## config.mk

```make
export PLATFORM = ihp-sg13g2
export DESIGN_NAME = shift_word_capture
export DESIGN_NICKNAME = d
export VERILOG_FILES = /design/src/rtl/shift_capture_pkg.sv /design/src/rtl/shift_capture_fifo.sv /design/src/rtl/shift_word_capture.sv
export SDC_FILE = /design/constraint.sdc
export NUM_CORES = 1
export LEC_CHECK = 0
export BUFFER_PORTS_ARGS = -buffer_cell sg13g2_buf_2
export CAP_MARGIN = 15
export CORE_MARGIN = 24
export CORE_UTILIZATION = 55
export DETAILED_ROUTE_END_ITERATION = 6
export GPL_TIMING_DRIVEN = 0
export HOLD_SLACK_MARGIN = 0.06
export PLACE_DENSITY_LB_ADDON = 0.05
export SETUP_SLACK_MARGIN = 0.1
export SYNTH_ARGS = -nofsm -noshare
export SYNTH_HDL_FRONTEND = slang
export SYNTH_SLANG_ARGS = --single-unit
export TNS_END_PERCENT = 5
```

## constraint.sdc

```tcl
create_clock -name clk -period 1 [get_ports clk]
set_input_delay 0.2 -clock clk [delete_from_list [all_inputs] [get_ports clk]]
set_output_delay 0.2 -clock clk [all_outputs]
set_load 0.05 [all_outputs]
```

## src/rtl/shift_capture_pkg.sv

```systemverilog
// Shared types and constants for the shift-register word capture block.
package shift_capture_pkg;

  // Word-assembly state: nothing in progress, partial word, word complete.
  typedef enum logic [1:0] {
    IDLE = 2'd0,
    FILL = 2'd1,
    CAPT = 2'd2
  } cap_state_t;

  // Shift direction as driven into the monitored shift register.
  localparam logic DIR_LEFT  = 1'b0;
  localparam logic DIR_RIGHT = 1'b1;

  // Width of the optional statistics counters.
  localparam int STAT_W = 16;

endpackage

```

## src/rtl/shift_capture_fifo.sv

```systemverilog
// Small synchronous FIFO for captured words. The head entry is presented
// through registers, so a pushed word becomes visible one clock after the
// push. Pushing into a full FIFO without a simultaneous pop drops the word
// and raises the combinational drop flag for that cycle.
module shift_capture_fifo #(
  parameter int W     = 9,
  parameter int DEPTH = 2
) (
  input  logic                         clk,
  input  logic                         rst_n,
  input  logic                         push,
  input  logic [W-1:0]                 push_data,
  input  logic                         ready,
  output logic [W-1:0]                 head_data,
  output logic                         head_valid,
  output logic [$clog2(DEPTH+1)-1:0]   count,
  output logic                         drop
);

  localparam int PTR_W = $clog2(DEPTH);
  localparam int CNT_W = $clog2(DEPTH+1);

  logic [W-1:0]     mem [DEPTH];
  logic [PTR_W-1:0] wr_ptr;
  logic [PTR_W-1:0] rd_ptr;
  logic [PTR_W-1:0] rd_sel;
  logic             pop;
  logic             full;
  logic             wr_en;
  logic [CNT_W-1:0] cnt_after_pop;

  // A pop frees a slot in the same cycle, so full+push+pop still writes.
  assign pop           = head_valid & ready;
  assign full          = (count == CNT_W'(DEPTH));
  assign wr_en         = push & (~full | pop);
  assign drop          = push & full & ~pop;
  assign cnt_after_pop = count - CNT_W'(pop);
  // Pointers wrap naturally because DEPTH is a power of two.
  assign rd_sel        = pop ? rd_ptr + PTR_W'(1) : rd_ptr;

  // Storage write port.
  // NOTE: the storage array has no reset; validity is tracked by count and
  // head_valid, so stale contents are never observed and the array can map
  // onto plain flops or distributed RAM without a reset network.
  always_ff @(posedge clk) begin
    if (wr_en) mem[wr_ptr] <= push_data;
  end

  // Pointers, occupancy and the registered head entry.
  // NOTE: sequential state uses non-blocking assignments so every register
  // samples pre-edge values, independent of statement order.
  always_ff @(posedge clk or negedge rst_n) begin
    if (!rst_n) begin
      wr_ptr     <= '0;
      rd_ptr     <= '0;
      count      <= '0;
      head_valid <= 1'b0;
      head_data  <= '0;
    end else begin
      if (wr_en) wr_ptr <= wr_ptr + PTR_W'(1);
      rd_ptr     <= rd_sel;
      count      <= cnt_after_pop + CNT_W'(wr_en);
      head_valid <= (cnt_after_pop != '0);
      if (cnt_after_pop != '0) head_data <= mem[rd_sel];
    end
  end

endmodule

```

## src/rtl/shift_word_capture.sv

```systemverilog
// Monitors the enable/direction controls and parallel output of a shift
// register, counts shifts in one direction and, once WIDTH shifts have
// completed, queues the parallel word (with its direction) for a
// valid/ready consumer. A direction change mid-word discards the partial
// word; sync_clr restarts counting without touching queued words.
// Optional: define SHIFT_WORD_CAPTURE_STATS_EN to add saturating
// words_cnt/drops_cnt statistics outputs.
module shift_word_capture
  import shift_capture_pkg::*;
#(
  parameter int WIDTH = 8,
  parameter int DEPTH = 2
) (
  input  logic                       clk,
  input  logic                       rst_n,
  input  logic                       sr_enable,
  input  logic                       sr_drive,
  input  logic [WIDTH-1:0]           sr_out,
  input  logic                       sync_clr,
  output logic [WIDTH-1:0]           word_data,
  output logic                       word_dir,
  output logic                       word_valid,
  input  logic                       word_ready,
  output logic                       drop_pulse,
  output logic                       abort_pulse,
  output logic [$clog2(DEPTH+1)-1:0] fill_cnt
`ifdef SHIFT_WORD_CAPTURE_STATS_EN
  ,
  output logic [STAT_W-1:0]          words_cnt,
  output logic [STAT_W-1:0]          drops_cnt
`endif
);

  localparam int CNT_W = $clog2(WIDTH+1);

  cap_state_t       state;
  cap_state_t       state_d;
  logic [CNT_W-1:0] bit_cnt;
  logic [CNT_W-1:0] cnt_d;
  logic [CNT_W-1:0] cnt_inc;
  logic             cur_dir;
  logic             dir_d;
  logic             abort_d;
  logic             restart;
  logic             push;
  logic             fifo_drop;
  logic [WIDTH:0]   head;

  // Next word-count state. A shift that starts a new word (from IDLE, from
  // CAPT, or against the current direction) counts as bit 1.
  // NOTE: every signal driven here gets a default first, so no path through
  // the block leaves one unassigned and no latch is inferred.
  always_comb begin
    state_d = state;
    cnt_d   = bit_cnt;
    dir_d   = cur_dir;
    abort_d = 1'b0;
    restart = (state != FILL) || (sr_drive != cur_dir);
    cnt_inc = restart ? CNT_W'(1) : bit_cnt + CNT_W'(1);
    if (sync_clr) begin
      state_d = IDLE;
      cnt_d   = '0;
    end else if (sr_enable) begin
      abort_d = (state == FILL) && (sr_drive != cur_dir);
      dir_d   = restart ? sr_drive : cur_dir;
      if (cnt_inc == CNT_W'(WIDTH)) begin
        cnt_d   = '0;
        state_d = CAPT;
      end else begin
        cnt_d   = cnt_inc;
        state_d = FILL;
      end
    end else if (state == CAPT) begin
      state_d = IDLE;
    end
  end

  // Word-count registers and the abort/drop pulses.
  always_ff @(posedge clk or negedge rst_n) begin
    if (!rst_n) begin
      state       <= IDLE;
      bit_cnt     <= '0;
      cur_dir     <= DIR_LEFT;
      abort_pulse <= 1'b0;
      drop_pulse  <= 1'b0;
    end else begin
      state       <= state_d;
      bit_cnt     <= cnt_d;
      cur_dir     <= dir_d;
      abort_pulse <= abort_d;
      drop_pulse  <= fifo_drop;
    end
  end

  // In CAPT, sr_out already holds the word produced by the final shift.
  assign push = (state == CAPT) && !sync_clr;

  shift_capture_fifo #(
    .W     (WIDTH + 1),
    .DEPTH (DEPTH)
  ) u_fifo (
    .clk        (clk),
    .rst_n      (rst_n),
    .push       (push),
    .push_data  ({cur_dir, sr_out}),
    .ready      (word_ready),
    .head_data  (head),
    .head_valid (word_valid),
    .count      (fill_cnt),
    .drop       (fifo_drop)
  );

  assign word_dir  = head[WIDTH];
  assign word_data = head[WIDTH-1:0];

`ifdef SHIFT_WORD_CAPTURE_STATS_EN
  // Saturating counts of accepted words and dropped words.
  always_ff @(posedge clk or negedge rst_n) begin
    if (!rst_n) begin
      words_cnt <= '0;
      drops_cnt <= '0;
    end else if (sync_clr) begin
      words_cnt <= '0;
      drops_cnt <= '0;
    end else begin
      if (push && !fifo_drop && (words_cnt != '1)) words_cnt <= words_cnt + 1'b1;
      if (fifo_drop && (drops_cnt != '1))          drops_cnt <= drops_cnt + 1'b1;
    end
  end
`else
  // Statistics disabled: no counters are built.
`endif

endmodule

```

# [Word level (Yosys, flattened, before mapping)]
# Memory sizes are Yosys's and may differ from the RTL's. A register that Yosys moved wholly into a read port is not among the register bits.
# Index checks and enable logic that the tools add are counted.
[totals] input_bits=14 word_cells=51 mem_bits_rw=18 memories=1 ff_bits=14 out_inout_bits=14
[op_classes] eq_ne=6 n_addsub=5 bitwise_logic=8 mux=13 n_reduce_logical=9
[mem_list] name="u_fifo.mem" depth=2 width=9 rd=1 rd_clocked_by_memory_dff=1 wr=1 line_no="shift_capture_fifo.sv:23" rtl="logic [W-1:0] mem [DEPTH];"
[ops] operator="4-bit 2-to-1 mux" n=4
[ops] operator="2-bit 2-to-1 mux" n=4
[ops] operator="1-bit 2-to-1 mux" n=5
[ops] operator="4-bit by 1-bit adder with 4-bit output (second input constant)" n=1
[ops] operator="1-bit AND" n=4
[ops] operator="2-bit equality test (second input constant)" n=2
[ops] operator="4-bit equality test (second input constant)" n=1
[ops] operator="2-bit nonzero test" n=2
[ops] operator="1-bit NOT" n=3
[ops] operator="3-bit AND reduction" n=1
[ops] operator="3-bit nonzero test" n=1
[ops] operator="1-bit adder (second input constant)" n=2
[ops] operator="2-bit by 1-bit adder with 2-bit output" n=1
[ops] operator="2-bit by 1-bit equality test with 1-bit output (second input constant)" n=1
[ops] operator="1-bit logical AND" n=2
[ops] operator="1-bit zero test" n=2
[ops] operator="2-bit by 1-bit inequality test with 1-bit output (second input constant)" n=1
[ops] operator="2-bit by 1-bit subtractor with 2-bit output" n=1
[ops] operator="1-bit logical OR" n=1
[ops] operator="1-bit inequality test" n=1
[ops] operator="1-bit bitwise OR" n=1

# [Logic depth before layout (Yosys ltp)]
# Gate-level depths: netlist (run 1).
[logic_depth] ltp_word=7 depth_mapped=5 mapped_depth_nobuf=4

# [Hierarchy]
# A second synthesis (run 1) with hierarchy kept.
[unflattened] hier_cells=138 area_unflattened_um2=3325.8
[by_module_without_submodules] mod="shift_capture_fifo" area_per_inst_um2=2522.0 instances=1 cells_per_inst=94
[by_module_without_submodules] mod="shift_word_capture" area_per_inst_um2=803.8 instances=1 cells_per_inst=44

# [Worst setup path before layout (run 1)]
# No wires, ideal clock.
[synth_path] kind="register to register" startpoint="reg u_fifo.head_valid" endpoint="reg u_fifo.head_data[0], read port of u_fifo.mem" slack_ps=-106 setup_ps=123 n_path_buf=1 path_stages_with_launch=6 period_less_slack_ps=1106 required_time_ps=877 t_arrival_ps=982 cell_sequence="dfrbpq_1 -> and2_2 -> xnor2_1 -> buf_8 -> mux2_1 -> mux2_1"
[synth_via] elab_chain_cells=3 word_cells_on_any_way=4 classes_between="add/sub (1); mux (1); bitwise (1); reduce/logical (1)"
[synth_lines] item="start, declared" line_no="shift_capture_fifo.sv:15" rtl="output logic head_valid,"
[synth_lines] item="start signal, assigned" line_no="shift_capture_fifo.sv:63" rtl="head_valid <= (cnt_after_pop != '0);"
[synth_lines] item="1-bit AND *" line_no="shift_capture_fifo.sv:33" rtl="assign pop = head_valid & ready;"
[synth_lines] item="2-bit by 1-bit subtractor with 2-bit output" line_no="shift_capture_fifo.sv:37" rtl="assign cnt_after_pop = count - CNT_W'(pop);"
[synth_lines] item="2-bit nonzero test" line_no="shift_capture_fifo.sv:64" rtl="if (cnt_after_pop != '0) head_data <= mem[rd_sel];"
[synth_lines] item="end, declared" line_no="shift_capture_fifo.sv:14" rtl="output logic [W-1:0] head_data,"
# Every way passes the cells marked *; elsewhere a longest branch is shown, timed or not.
# A chain may end at the register's enable or synchronous reset.

# [Worst setup path in the final report (run 1)]
# Ends and elaborated chain as after synthesis.

==> results of run 1 <==
## sequential cells by signal, indices dropped and copies added, names as in the netlist
| name | cells |
|---|---|
| abort_pulse | 1 |
| bit_cnt | 4 |
| cur_dir | 1 |
| drop_pulse | 1 |
| state | 2 |
| u_fifo.count | 2 |
| u_fifo.head_data | 9 |
| u_fifo.head_valid | 1 |
| u_fifo.mem | 18 |
| u_fifo.rd_ptr | 1 |
| u_fifo.wr_ptr | 1 |
## synthesized netlist by cell type
cell type  number  area share, %
xnor2_1         4            1.8
and3_1          1           0.39
mux2_2          1           0.61
buf_4           1           0.44
dfrbpq_1       41             61
nand2b_1        2           0.55
nand4_1         3           0.99
nor2_1          5            1.1
nand2_1         1           0.22
nor4_1          1           0.33
a21oi_1         4            1.1
nor2b_1         4            1.1
buf_2           1           0.28
and2_2          1           0.33
and2_1          4            1.1
nor3_2          1           0.50
a22oi_1         3           0.99
o21ai_1         1           0.28
mux2_1         39             22
nor3_1          4            1.1
nand3b_1        1           0.39
nor2_2          1           0.33
buf_8           2            1.4
nand2_2         2           0.66
inv_1           6           0.99
nand3_1         1           0.28
tiehi           1           0.22
## cell type report
type	instances	area [um^2]	area share, %
Clock inverter	7	38.1	0.933
Clock buffer	9	131	3.20
Tie cell	18	131	3.20
Buffer	4	70.8	1.73
Multi-Input combinational cell	84	1180	28.9
Inverter	6	34.5	0.844
Timing Repair Buffer	41	484	11.9
Sequential cell	41	2020	49.3
## critical path, delay by kind of cell (launching register included)
| kind | cells | cell delay, ns |
|---|---|---|
| buf+inv | 2 | 0.19 |
| simple gates | 1 | 0.14 |
| xor+xnor | 1 | 0.12 |
| flops | 1 | 0.20 |
| mux | 2 | 0.27 |
## per-layer routing
layer	up-vias	part of all wire (%)	GRT usage, %
Metal4	2	0.99	0
Metal3	21	43	7.65
Metal2	533	56	12.7
Metal5	-	0.056	0
Metal1	634	-	-
## worst min-delay path by stage
stage	from	endpoint	slack [ns]	cells after the start
2_1_floorplan	sync_clr	state[1]	0.25	1
3_3_place_gp	bit_cnt[3]	bit_cnt[3]	0.27	2
3_5_place_dp	bit_cnt[3]	bit_cnt[3]	0.27	2
4_1_cts	sync_clr	state[1]	0.16	2
5_1_grt	sr_out[6]	u_fifo.mem[0][6]	0.16	2
6_report	sync_clr	state[1]	0.17	2
## timing repair
action	in CTS	in global routing
setup endpoints to repair	29	32
resized for setup	13	11
pin swaps	3	7
setup buffers	4	2
## stage by stage
step	setup TNS [ns]	cell area (um^2)	power [mW]
floorplan	-0.0635	3420	2.99
global placement	-0.710	3660	3.13
detailed placement	-6.19	3720	3.19
CTS	-0.315	4010	4.07
global route	-0.628	4090	4.29
finish	-0.172	4090	4.13
## layout by cell type (no fill, tap or decap), drive strengths merged
master  netlist  final
inv           6     13
and3          1      1
nand3b        1      1
nand2         3      3
nand2b        2      2
buf           4     54
xnor2         4      4
a21oi         4      4
nand4         3      3
nor4          1      1
nand3         1      1
o21ai         1      1
a22oi         3      3
nor3          5      5
tiehi         1     18
nor2          6      6
and2          5      5
dfrbpq       41     41
mux2         40     40
nor2b         4      4
## power by group
part           switching, mW  internal, mW
clock network          0.379         0.352
registers             0.0617          2.34
logic                  0.424         0.578
total                  0.864          3.27
## kinds of logic (layout without fill, tap and decap cells)
| family | after synthesis | in the layout |
|---|---|---|
| flops | 41 | 41 |
| compound gates | 8 | 8 |
| simple gates | 32 | 32 |
| other cells | 1 | 18 |
| mux | 40 | 40 |
| buf+inv | 10 | 67 |
| xor+xnor | 4 | 4 |
==> results.json, run 1 <==
{
  "die_width_um": 125,
  "wl_per_cell_um": 25.6,
  "clockBufferDepth": 2,
  "period_share_pct": 103,
  "synth_cell_types": 27,
  "finalNonFillerCells": 210,
  "synth_mux_area_share_pct": 22.1,
  "synth_comb_area_leader": "multiplexers",
  "track_usage_pct": 4.93,
  "ys_warn_count": 1,
  "grt_antenna_before_repair": 0,
  "worstSetupStartpointType": "register",
  "drc": 0,
  "io_buffers": 27,
  "nWellTaps": 0,
  "ios": 28,
  "clock_skew_ns": 0.00360,
  "synth_seq_area_share_pct": 61.0,
  "synth_cells": 136,
  "slew-limit-headroom_pct": 89.9,
  "drv_slew": 0,
  "cts-hold-fix-buffers": 0,
  "ir_worst_vdd_mv": 6.18,
  "antenna_left": 0,
  "rr_worst_depth": 6,
  "fillers": 234,
  "cp-endpoint": "u_fifo.head_data[0]",
  "crit_top_cell": "mux2_1",
  "drv_fanout": 0,
  "numCtsBuffers": 9,
  "htreeDepth": 3,
  "arrival_ns": 1.14,
  "fin_crit_ns": 1.03,
  "path_cells": "and2_2, xnor2_1, buf_8, buf_2, mux2_1, mux2_1",
  "ys_seq_elements": 41,
  "cp-startpoint": "u_fifo.head_valid",
  "syn_avg_cell_area_um2": 24.2,
  "clk_pin_slew_worst_paths_ns": 0.04,
  "cts_tree": "built",
  "cellPowerDensity_mw_per_mm2": 1010,
  "finalSetupViolCount": 9,
  "clk_latency_ns": 0.22,
  "synth-xor-area-share_pct": 1.76,
  "worstMarginPinSlew_ns": 0.252,
  "crit_slowest_cell": "dfrbpq_2",
  "grt_setup_unrepaired": "true",
  "cap_violations": 0,
  "whs_ns": 0.168,
  "hold_viol": 0,
  "crit_fanout": 4,
  "area_growth_syn_to_layout_pct": 24.1,
  "die_h_um": 125,
  "p_leak_nw": 121,
  "hold_path_class": "primary input to register",
  "status": "complete, but fails checks",
  "drtPass1Iterations": 4,
  "cts-root-buf": "buf_4",
  "grt_pass1_vias": 1325,
  "syn_area_mm2": 0.00329,
  "drive_gt1_share_pct": 29.0,
  "reg2reg_from": "u_fifo.head_valid",
  "row_count": 19,
  "fmax_mhz": 969,
  "vias_per_cell": 5.67,
  "dr.first_iter.drc_count": 53,
  "vias": 1190,
  "place_inst": 188,
  "gp_congestion": 0.513,
  "dpl.hpwl_um": 4010,
  "synth-simple-area-share_pct": 9.37,
  "cpPeakStageDelay_ns": 0.20,
  "post-route-util_pct": 73.6,
  "finalWorstSetupSlack_ns": -0.0319,
  "grt.overflow.total": 0,
  "synth_compound_area_share_pct": 2.37,
  "diodes": 0,
  "wl_um": 5380,
  "metal4_length_um": 53,
  "critical_path_class": "register to register",
  "grt_max_degree": 9,
  "wl_metal2_um": 2990,
  "wl_metal3_um": 2340,
  "cp.required_ns": 1.10,
  "dieArea_mm2": 0.0157,
  "cp-end-kind": "register",
  "initial_core_util_pct": 59.3,
  "reg2reg_to": "u_fifo.head_data[0]",
  "core_area_mm2": 0.00555,
  "post-place-ws_ns": -0.325,
  "violations": "setup timing",
  "grt_pass1_wl_um": 8470,
  "layout.nets": 219,
  "cts.sink_count": 41,
  "r2r_slack_ns": -0.03
}
No activity file was read; power rests on OpenSTA's default activity.
==> run 2, diff against run 1 <==
--- a/config.mk
+++ b/config.mk
@@ -5,6 +5,7 @@
 export SDC_FILE = /design/constraint.sdc
 export NUM_CORES = 1
 export LEC_CHECK = 0
+export ABC_AREA = 1
 export BUFFER_PORTS_ARGS = -buffer_cell sg13g2_buf_2
 export CAP_MARGIN = 15
 export CORE_MARGIN = 24
==> results.json, run 2 <==
{
  "post-route-util_pct": 74.4,
  "numCtsBuffers": 9,
  "vias": 1670,
  "final_common_cell": "nand2_1",
  "holdPathStages": 3,
  "wl_um": 6720,
  "hold_path_class": "primary input to register",
  "crit_slowest_cell": "dfrbpq_2",
  "die_width_um": 129,
  "ios": 28,
  "dieArea_mm2": 0.0167,
  "diodes": 0,
  "fmax_mhz": 1030,
  "synth_seq_area_share_pct": 55.4,
  "grt.overflow.total": 0,
  "cts-root-buf": "buf_4",
  "arrival_ns": 1.09,
  "drtPass1Iterations": 5,
  "largest_reg_flops": 18,
  "worstMarginPinSlew_ns": 0.234,
  "path_cells": "nand2_2, buf_1, nand2_1, buf_8, nand3_1, nand3_1, nand2_1",
  "hold_viol": 0,
  "synth_cell_types": 23,
  "finalSetupViolCount": 0,
  "switchingPower_mw": 1.40,
  "regMostFlops": "u_fifo.mem",
  "pwr-share-seq_pct": 55.2,
  "track_usage_pct": 5.67,
  "antenna_left": 0,
  "combPwrFrac_pct": 29.1,
  "critical_path_class": "register to register",
  "cp.required_ns": 1.12,
  "grt_pass1_wl_um": 10000,
  "internal-power_mw": 3.44,
  "cts_tree": "built",
  "syn_avg_cell_area_um2": 15.9,
  "htreeDepth": 3,
  "crit_fanout": 8,
  "yosys.cell_count.top_type": "nand2_1",
  "synth_top_cells_by_area": "dfrbpq_1 55%, nand2_1 11%, nand2_2 9.0%",
  "p_leak_nw": 127,
  "grt_pass1_vias": 1671,
  "reg_top3": "u_fifo.mem (18), u_fifo.head_data (9), bit_cnt (4)",
  "synth_cells": 228,
  "yosysTopAreaCellShare_pct": 55.4,
  "worstSetupStartpointType": "register",
  "dpl.hpwl_um": 4560,
  "synthFlopType": "dfrbpq_1",
  "whs_ns": 0.127,
  "clock_skew_ns": 0.00682,
  "die_h_um": 129,
  "drv_fanout": 0,
  "grt_max_degree": 9,
  "cellPowerDensity_mw_per_mm2": 1060,
  "clk_latency_ns": 0.23,
  "initial_core_util_pct": 59.1,
  "cts-hold-fix-buffers": 0,
  "r2r_slack_ns": 0.03,
  "swShare_pct": 28.9,
  "cp-end-kind": "register",
  "area_growth_syn_to_layout_pct": 25.9,
  "ir_worst_vdd_mv": 5.23,
  "rr_worst_depth": 7,
  "cpPeakStageDelay_ns": 0.20,
  "fillers": 289,
  "nWellTaps": 0,
  "ys_seq_elements": 41,
  "critPathTopFamily": "simple AND/OR/NAND/NOR gates",
  "cts.sink_count": 41,
  "synth_commonest_cells": "54 x nand2_1, 41 x dfrbpq_1, 35 x nand3_1",
  "clockBufferDepth": 2,
  "clk_pin_slew_worst_paths_ns": 0.05,
  "slew-limit-headroom_pct": 90.7,
  "holdPathEnd": "u_fifo.mem[1][6]",
  "vias_per_cell": 5.27,
  "drc": 0,
  "io_buffers": 27,
  "layout_common_cells": "54 x nand2_1, 37 x dfrbpq_1, 35 x inv_1, 35 x nand3_1, 32 x buf_2",
  "wl_per_cell_um": 21.2,
  "reg2reg_to": "u_fifo.head_data[3]",
  "min_from": "sr_out[6]",
  "power_frac_clock_pct": 15.7,
  "drive_gt1_share_pct": 29.3,
  "reg2reg_from": "u_fifo.head_valid",
  "row_count": 20,
  "core_area_mm2": 0.00613,
  "drv_slew": 0,
  "cap_violations": 0,
  "syn_area_mm2": 0.00363,
  "fin_crit_ns": 0.973,
  "dr.first_iter.drc_count": 101,
  "grt_setup_unrepaired": "true",
  "grt_antenna_before_repair": 0,
  "synth_area_leader_cell": "dfrbpq_1",
  "layout.nets": 326,
  "status": "complete, no violations",
  "gp_congestion": 0.469,
  "ys_warn_count": 1,
  "crit_buf_inv": 2,
  "period_share_pct": 97.3
}
[run 2: cell types whose count changed after synthesis, sizes merged, moves of 2 or more]
cell / change
nand2: +81
mux2: -39
nand3: +34
inv: +26
and2: -5
nor2: +5
a22oi: -3
nand4: -3
nor3: -3
o21ai: +3
a21oi: -2
nor2b: -2
xor2: +2
[run 2: power groups by stage]
| stage | clock network (mW) | logic (mW) | registers (mW) |
|---|---|---|---|
| after floorplan | 0 | 0.553 | 2.99 |
| after global placement | 0 | 1.17 | 2.69 |
| after detailed placement | 0 | 1.25 | 2.69 |
| after CTS | 0.771 | 1.34 | 2.66 |
| after global routing | 0.837 | 1.53 | 2.69 |
| final | 0.760 | 1.41 | 2.67 |
[run 2: through the flow]
stage          TNS, ns  setup slack [ns]  instance area (um^2)  power [mW]  instances
6_report             0            0.0272                  4570        4.84        317
5_1_grt         -0.210           -0.0360                  4570        5.06        317
4_1_cts              0            0.0602                  4480        4.77        312
3_5_place_dp     -6.40            -0.462                  4100        3.94        285
3_3_place_gp    -0.193           -0.0269                  4000        3.86        272
2_1_floorplan        0            0.0984                  3760        3.55        245
[run 2: layout make-up]
class / instances / area, um^2 / share of cell area (%)
Buffer: 5 / 76.2 / 1.67
Clock buffer: 9 / 131 / 2.86
Clock inverter: 7 / 38.1 / 0.835
Inverter: 32 / 192 / 4.21
Multi-Input combinational cell: 149 / 1340 / 29.5
Sequential cell: 41 / 2020 / 44.2
Tie cell: 18 / 131 / 2.86
Timing Repair Buffer: 56 / 637 / 14.0
[run 2: worst max-delay path by stage]
stage                                 start             endpoint  slack (ns)  cells after the start
after floorplan           u_fifo.head_valid     u_fifo.mem[1][8]         0.1                      7
after global placement           word_ready     u_fifo.mem[0][1]       -0.03                      7
after detailed placement         word_ready     u_fifo.mem[1][2]       -0.46                     10
after CTS                 u_fifo.head_valid     u_fifo.mem[1][4]        0.06                      9
after global routing      u_fifo.head_valid     u_fifo.mem[0][6]       -0.04                      8
final                     u_fifo.head_valid  u_fifo.head_data[3]        0.03                      7
[run 2: kinds of logic (layout without fill, tap and decap cells)]
logic type	Yosys count	count (layout)	synth area share, %
other	1	18	0.200
buffers and inverters	37	109	7.35
and+or+nand+nor	136	136	32.7
AOI/OAI and AO/OA	6	6	1.50
DFF	41	41	55.4
muxes	1	1	0.500
xor gates and xnor gates	6	6	2.40
[run 2: per-layer routing]
metal	up-vias	wire length, um	track usage (%)
Metal1	892	-	-
Metal2	738	3300	13.9
Metal3	40	3080	9.32
Metal4	0	347	0
Metal5	-	0	0
[run 2: tightest hold or removal path: cells and delay by family]
family | cells | cell delay [ns]
and+or+nand+nor | 2 | 0.07
buffers and inverters | 1 | 0.06
[run 2: repair_timing]
item,4_1_cts,5_1_grt
gates cloned,0,0
gates resized for setup,21,5
setup buffers,11,5
pin swaps,4,5
endpoints found under the setup margin,27,29
==> run 3, diff against run 2 <==
==> constraint.sdc (replaced) <==
create_clock -name clk -period 1.2 [get_ports clk]
set_input_delay 0.24 -clock clk [delete_from_list [all_inputs] [get_ports clk]]
set_output_delay 0.24 -clock clk [all_outputs]
set_load 0.05 [all_outputs]
==> results.json, run 3 (synthesis gave the netlist of run 2 again) <==
{
  "cp.required_ns": 1.31,
  "clk_pin_slew_worst_paths_ns": 0.05,
  "drtPass1Iterations": 4,
  "ios": 28,
  "layout.nets": 318,
  "diodes": 0,
  "fillers": 299,
  "core_area_mm2": 0.00613,
  "drv_slew": 0,
  "area_growth_syn_to_layout_pct": 20.1,
  "worstMarginPinSlew_ns": 0.226,
  "grt_pass1_wl_um": 9950,
  "crit_fanout": 8,
  "cts-hold-fix-buffers": 0,
  "hold_path_class": "primary input to register",
  "cp-end-kind": "register",
  "antenna_left": 0,
  "arrival_ns": 1.14,
  "slew-limit-headroom_pct": 91.0,
  "wl_um": 6160,
  "cts-root-buf": "buf_4",
  "fmax_mhz": 969,
  "grt_max_degree": 9,
  "dr.first_iter.drc_count": 90,
  "io_buffers": 27,
  "wl_per_cell_um": 19.9,
  "cellPowerDensity_mw_per_mm2": 894,
  "drc": 0,
  "hold_viol": 0,
  "seqCellArea_mm2": 0.00201,
  "cts_tree": "built",
  "final_common_cell": "nand2_1",
  "path_cells": "nand2_2, nand3_1, nand3_1, buf_8, buf_4, inv_8, buf_8, nand2_2, nand2_2",
  "vias": 1611,
  "critical_path_class": "register to register",
  "metal4_length_um": 151,
  "p_leak_nw": 135,
  "reg_top3": "u_fifo.mem (18), u_fifo.head_data (9), bit_cnt (4)",
  "wl_metal2_um": 3130,
  "numCtsBuffers": 9,
  "htreeDepth": 3,
  "vias_per_cell": 5.21,
  "crit_slowest_cell": "dfrbpq_2",
  "initial_core_util_pct": 59.1,
  "finalPower_mw": 3.89,
  "finalSetupViolCount": 0,
  "cap_violations": 0,
  "worstSetupStartpointType": "register",
  "regMostFlops": "u_fifo.mem",
  "tns_ns": 0,
  "die_h_um": 129,
  "nWellTaps": 0,
  "status": "complete, no violations",
  "gp_congestion": 0.477,
  "grt.overflow.total": 0,
  "crit_top_cell": "nand2_2",
  "grt_pass1_vias": 1714,
  "die_width_um": 129,
  "cts.sink_count": 41,
  "drive_gt1_share_pct": 26.5,
  "layout_common_cells": "54 x nand2_1, 40 x dfrbpq_1, 36 x inv_1",
  "wl_metal3_um": 2880,
  "largest_reg_flops": 18,
  "multi_input_area_mm2": 0.00134,
  "grt_antenna_before_repair": 0,
  "drv_fanout": 0,
  "post-route-util_pct": 71.0,
  "row_count": 20,
  "period_share_pct": 86.0,
  "clock_skew_ns": 0.00518,
  "cpPeakStageDelay_ns": 0.21,
  "clk_latency_ns": 0.22,
  "dieArea_mm2": 0.0167,
  "dpl.hpwl_um": 4580,
  "fin_crit_ns": 1.03,
  "clockBufferDepth": 2,
  "grt_setup_unrepaired": "true",
  "track_usage_pct": 5.42,
  "ir_worst_vdd_mv": 11.9
}
run 3: power breakdown:
group | switching [mW] | total, mW | internal [mW]
Clock | 0.324 | 0.617 | 0.293
Sequential | 0.0847 | 2.22 | 2.13
Combinational | 0.685 | 1.06 | 0.372
run 3: layer usage:
layer / part of all wire [%] / GRT usage (%) / vias to the layer above
Metal1: - / - / 874
Metal2: 51 / 13.4 / 710
Metal3: 47 / 8.84 / 27
Metal4: 2.4 / 0 / 0
Metal5: 0 / 0 / -
run 3: through the flow:
stage	setup WS, ns	instance area (um^2)	cells	hold WS (ns)
floorplan	0.189	3750	245	0.258
global placement	0.155	4000	272	0.267
detailed placement	-0.306	4090	285	0.269
CTS	0.108	4310	306	0.174
global route	0.0682	4360	309	0.166
finish	0.168	4360	309	0.178
run 3: path summary, 6_finish.rpt:
check,start,endpoint,slack [ns],depth (start not counted)
min in group asynchronous,rst_n,u_fifo.wr_ptr,0.45,2
max in group asynchronous,rst_n,cur_dir,0.70,2
worst min register to register,bit_cnt[3],bit_cnt[3],0.28,1
worst min-delay path,sr_out[2],u_fifo.mem[1][2],0.18,3
worst max register to register,u_fifo.head_valid,u_fifo.mem[1][5],0.17,9
worst max-delay path,u_fifo.head_valid,u_fifo.mem[1][5],0.17,9
run 3: critical path, delay by kind of cell, from the launching register on:
kind / cells / cell delay (ns)
buf+inv: 4 / 0.33
flops: 1 / 0.21
simple gates: 5 / 0.37
run 3: area by class of cell:
class | instances | area share [%]
Tie cell | 18 | 3.00
Multi-Input combinational cell | 149 | 30.9
Clock buffer | 9 | 3.00
Clock inverter | 7 | 0.875
Timing Repair Buffer | 48 | 10.0
Inverter | 32 | 4.37
Sequential cell | 41 | 46.1
Buffer | 5 | 1.75
run 3: timing repair:
item	CTS	global route
resized for setup	5	7
hold endpoints to repair	0	0
pin swaps	3	3
setup buffers	5	3
setup endpoints to repair	18	25
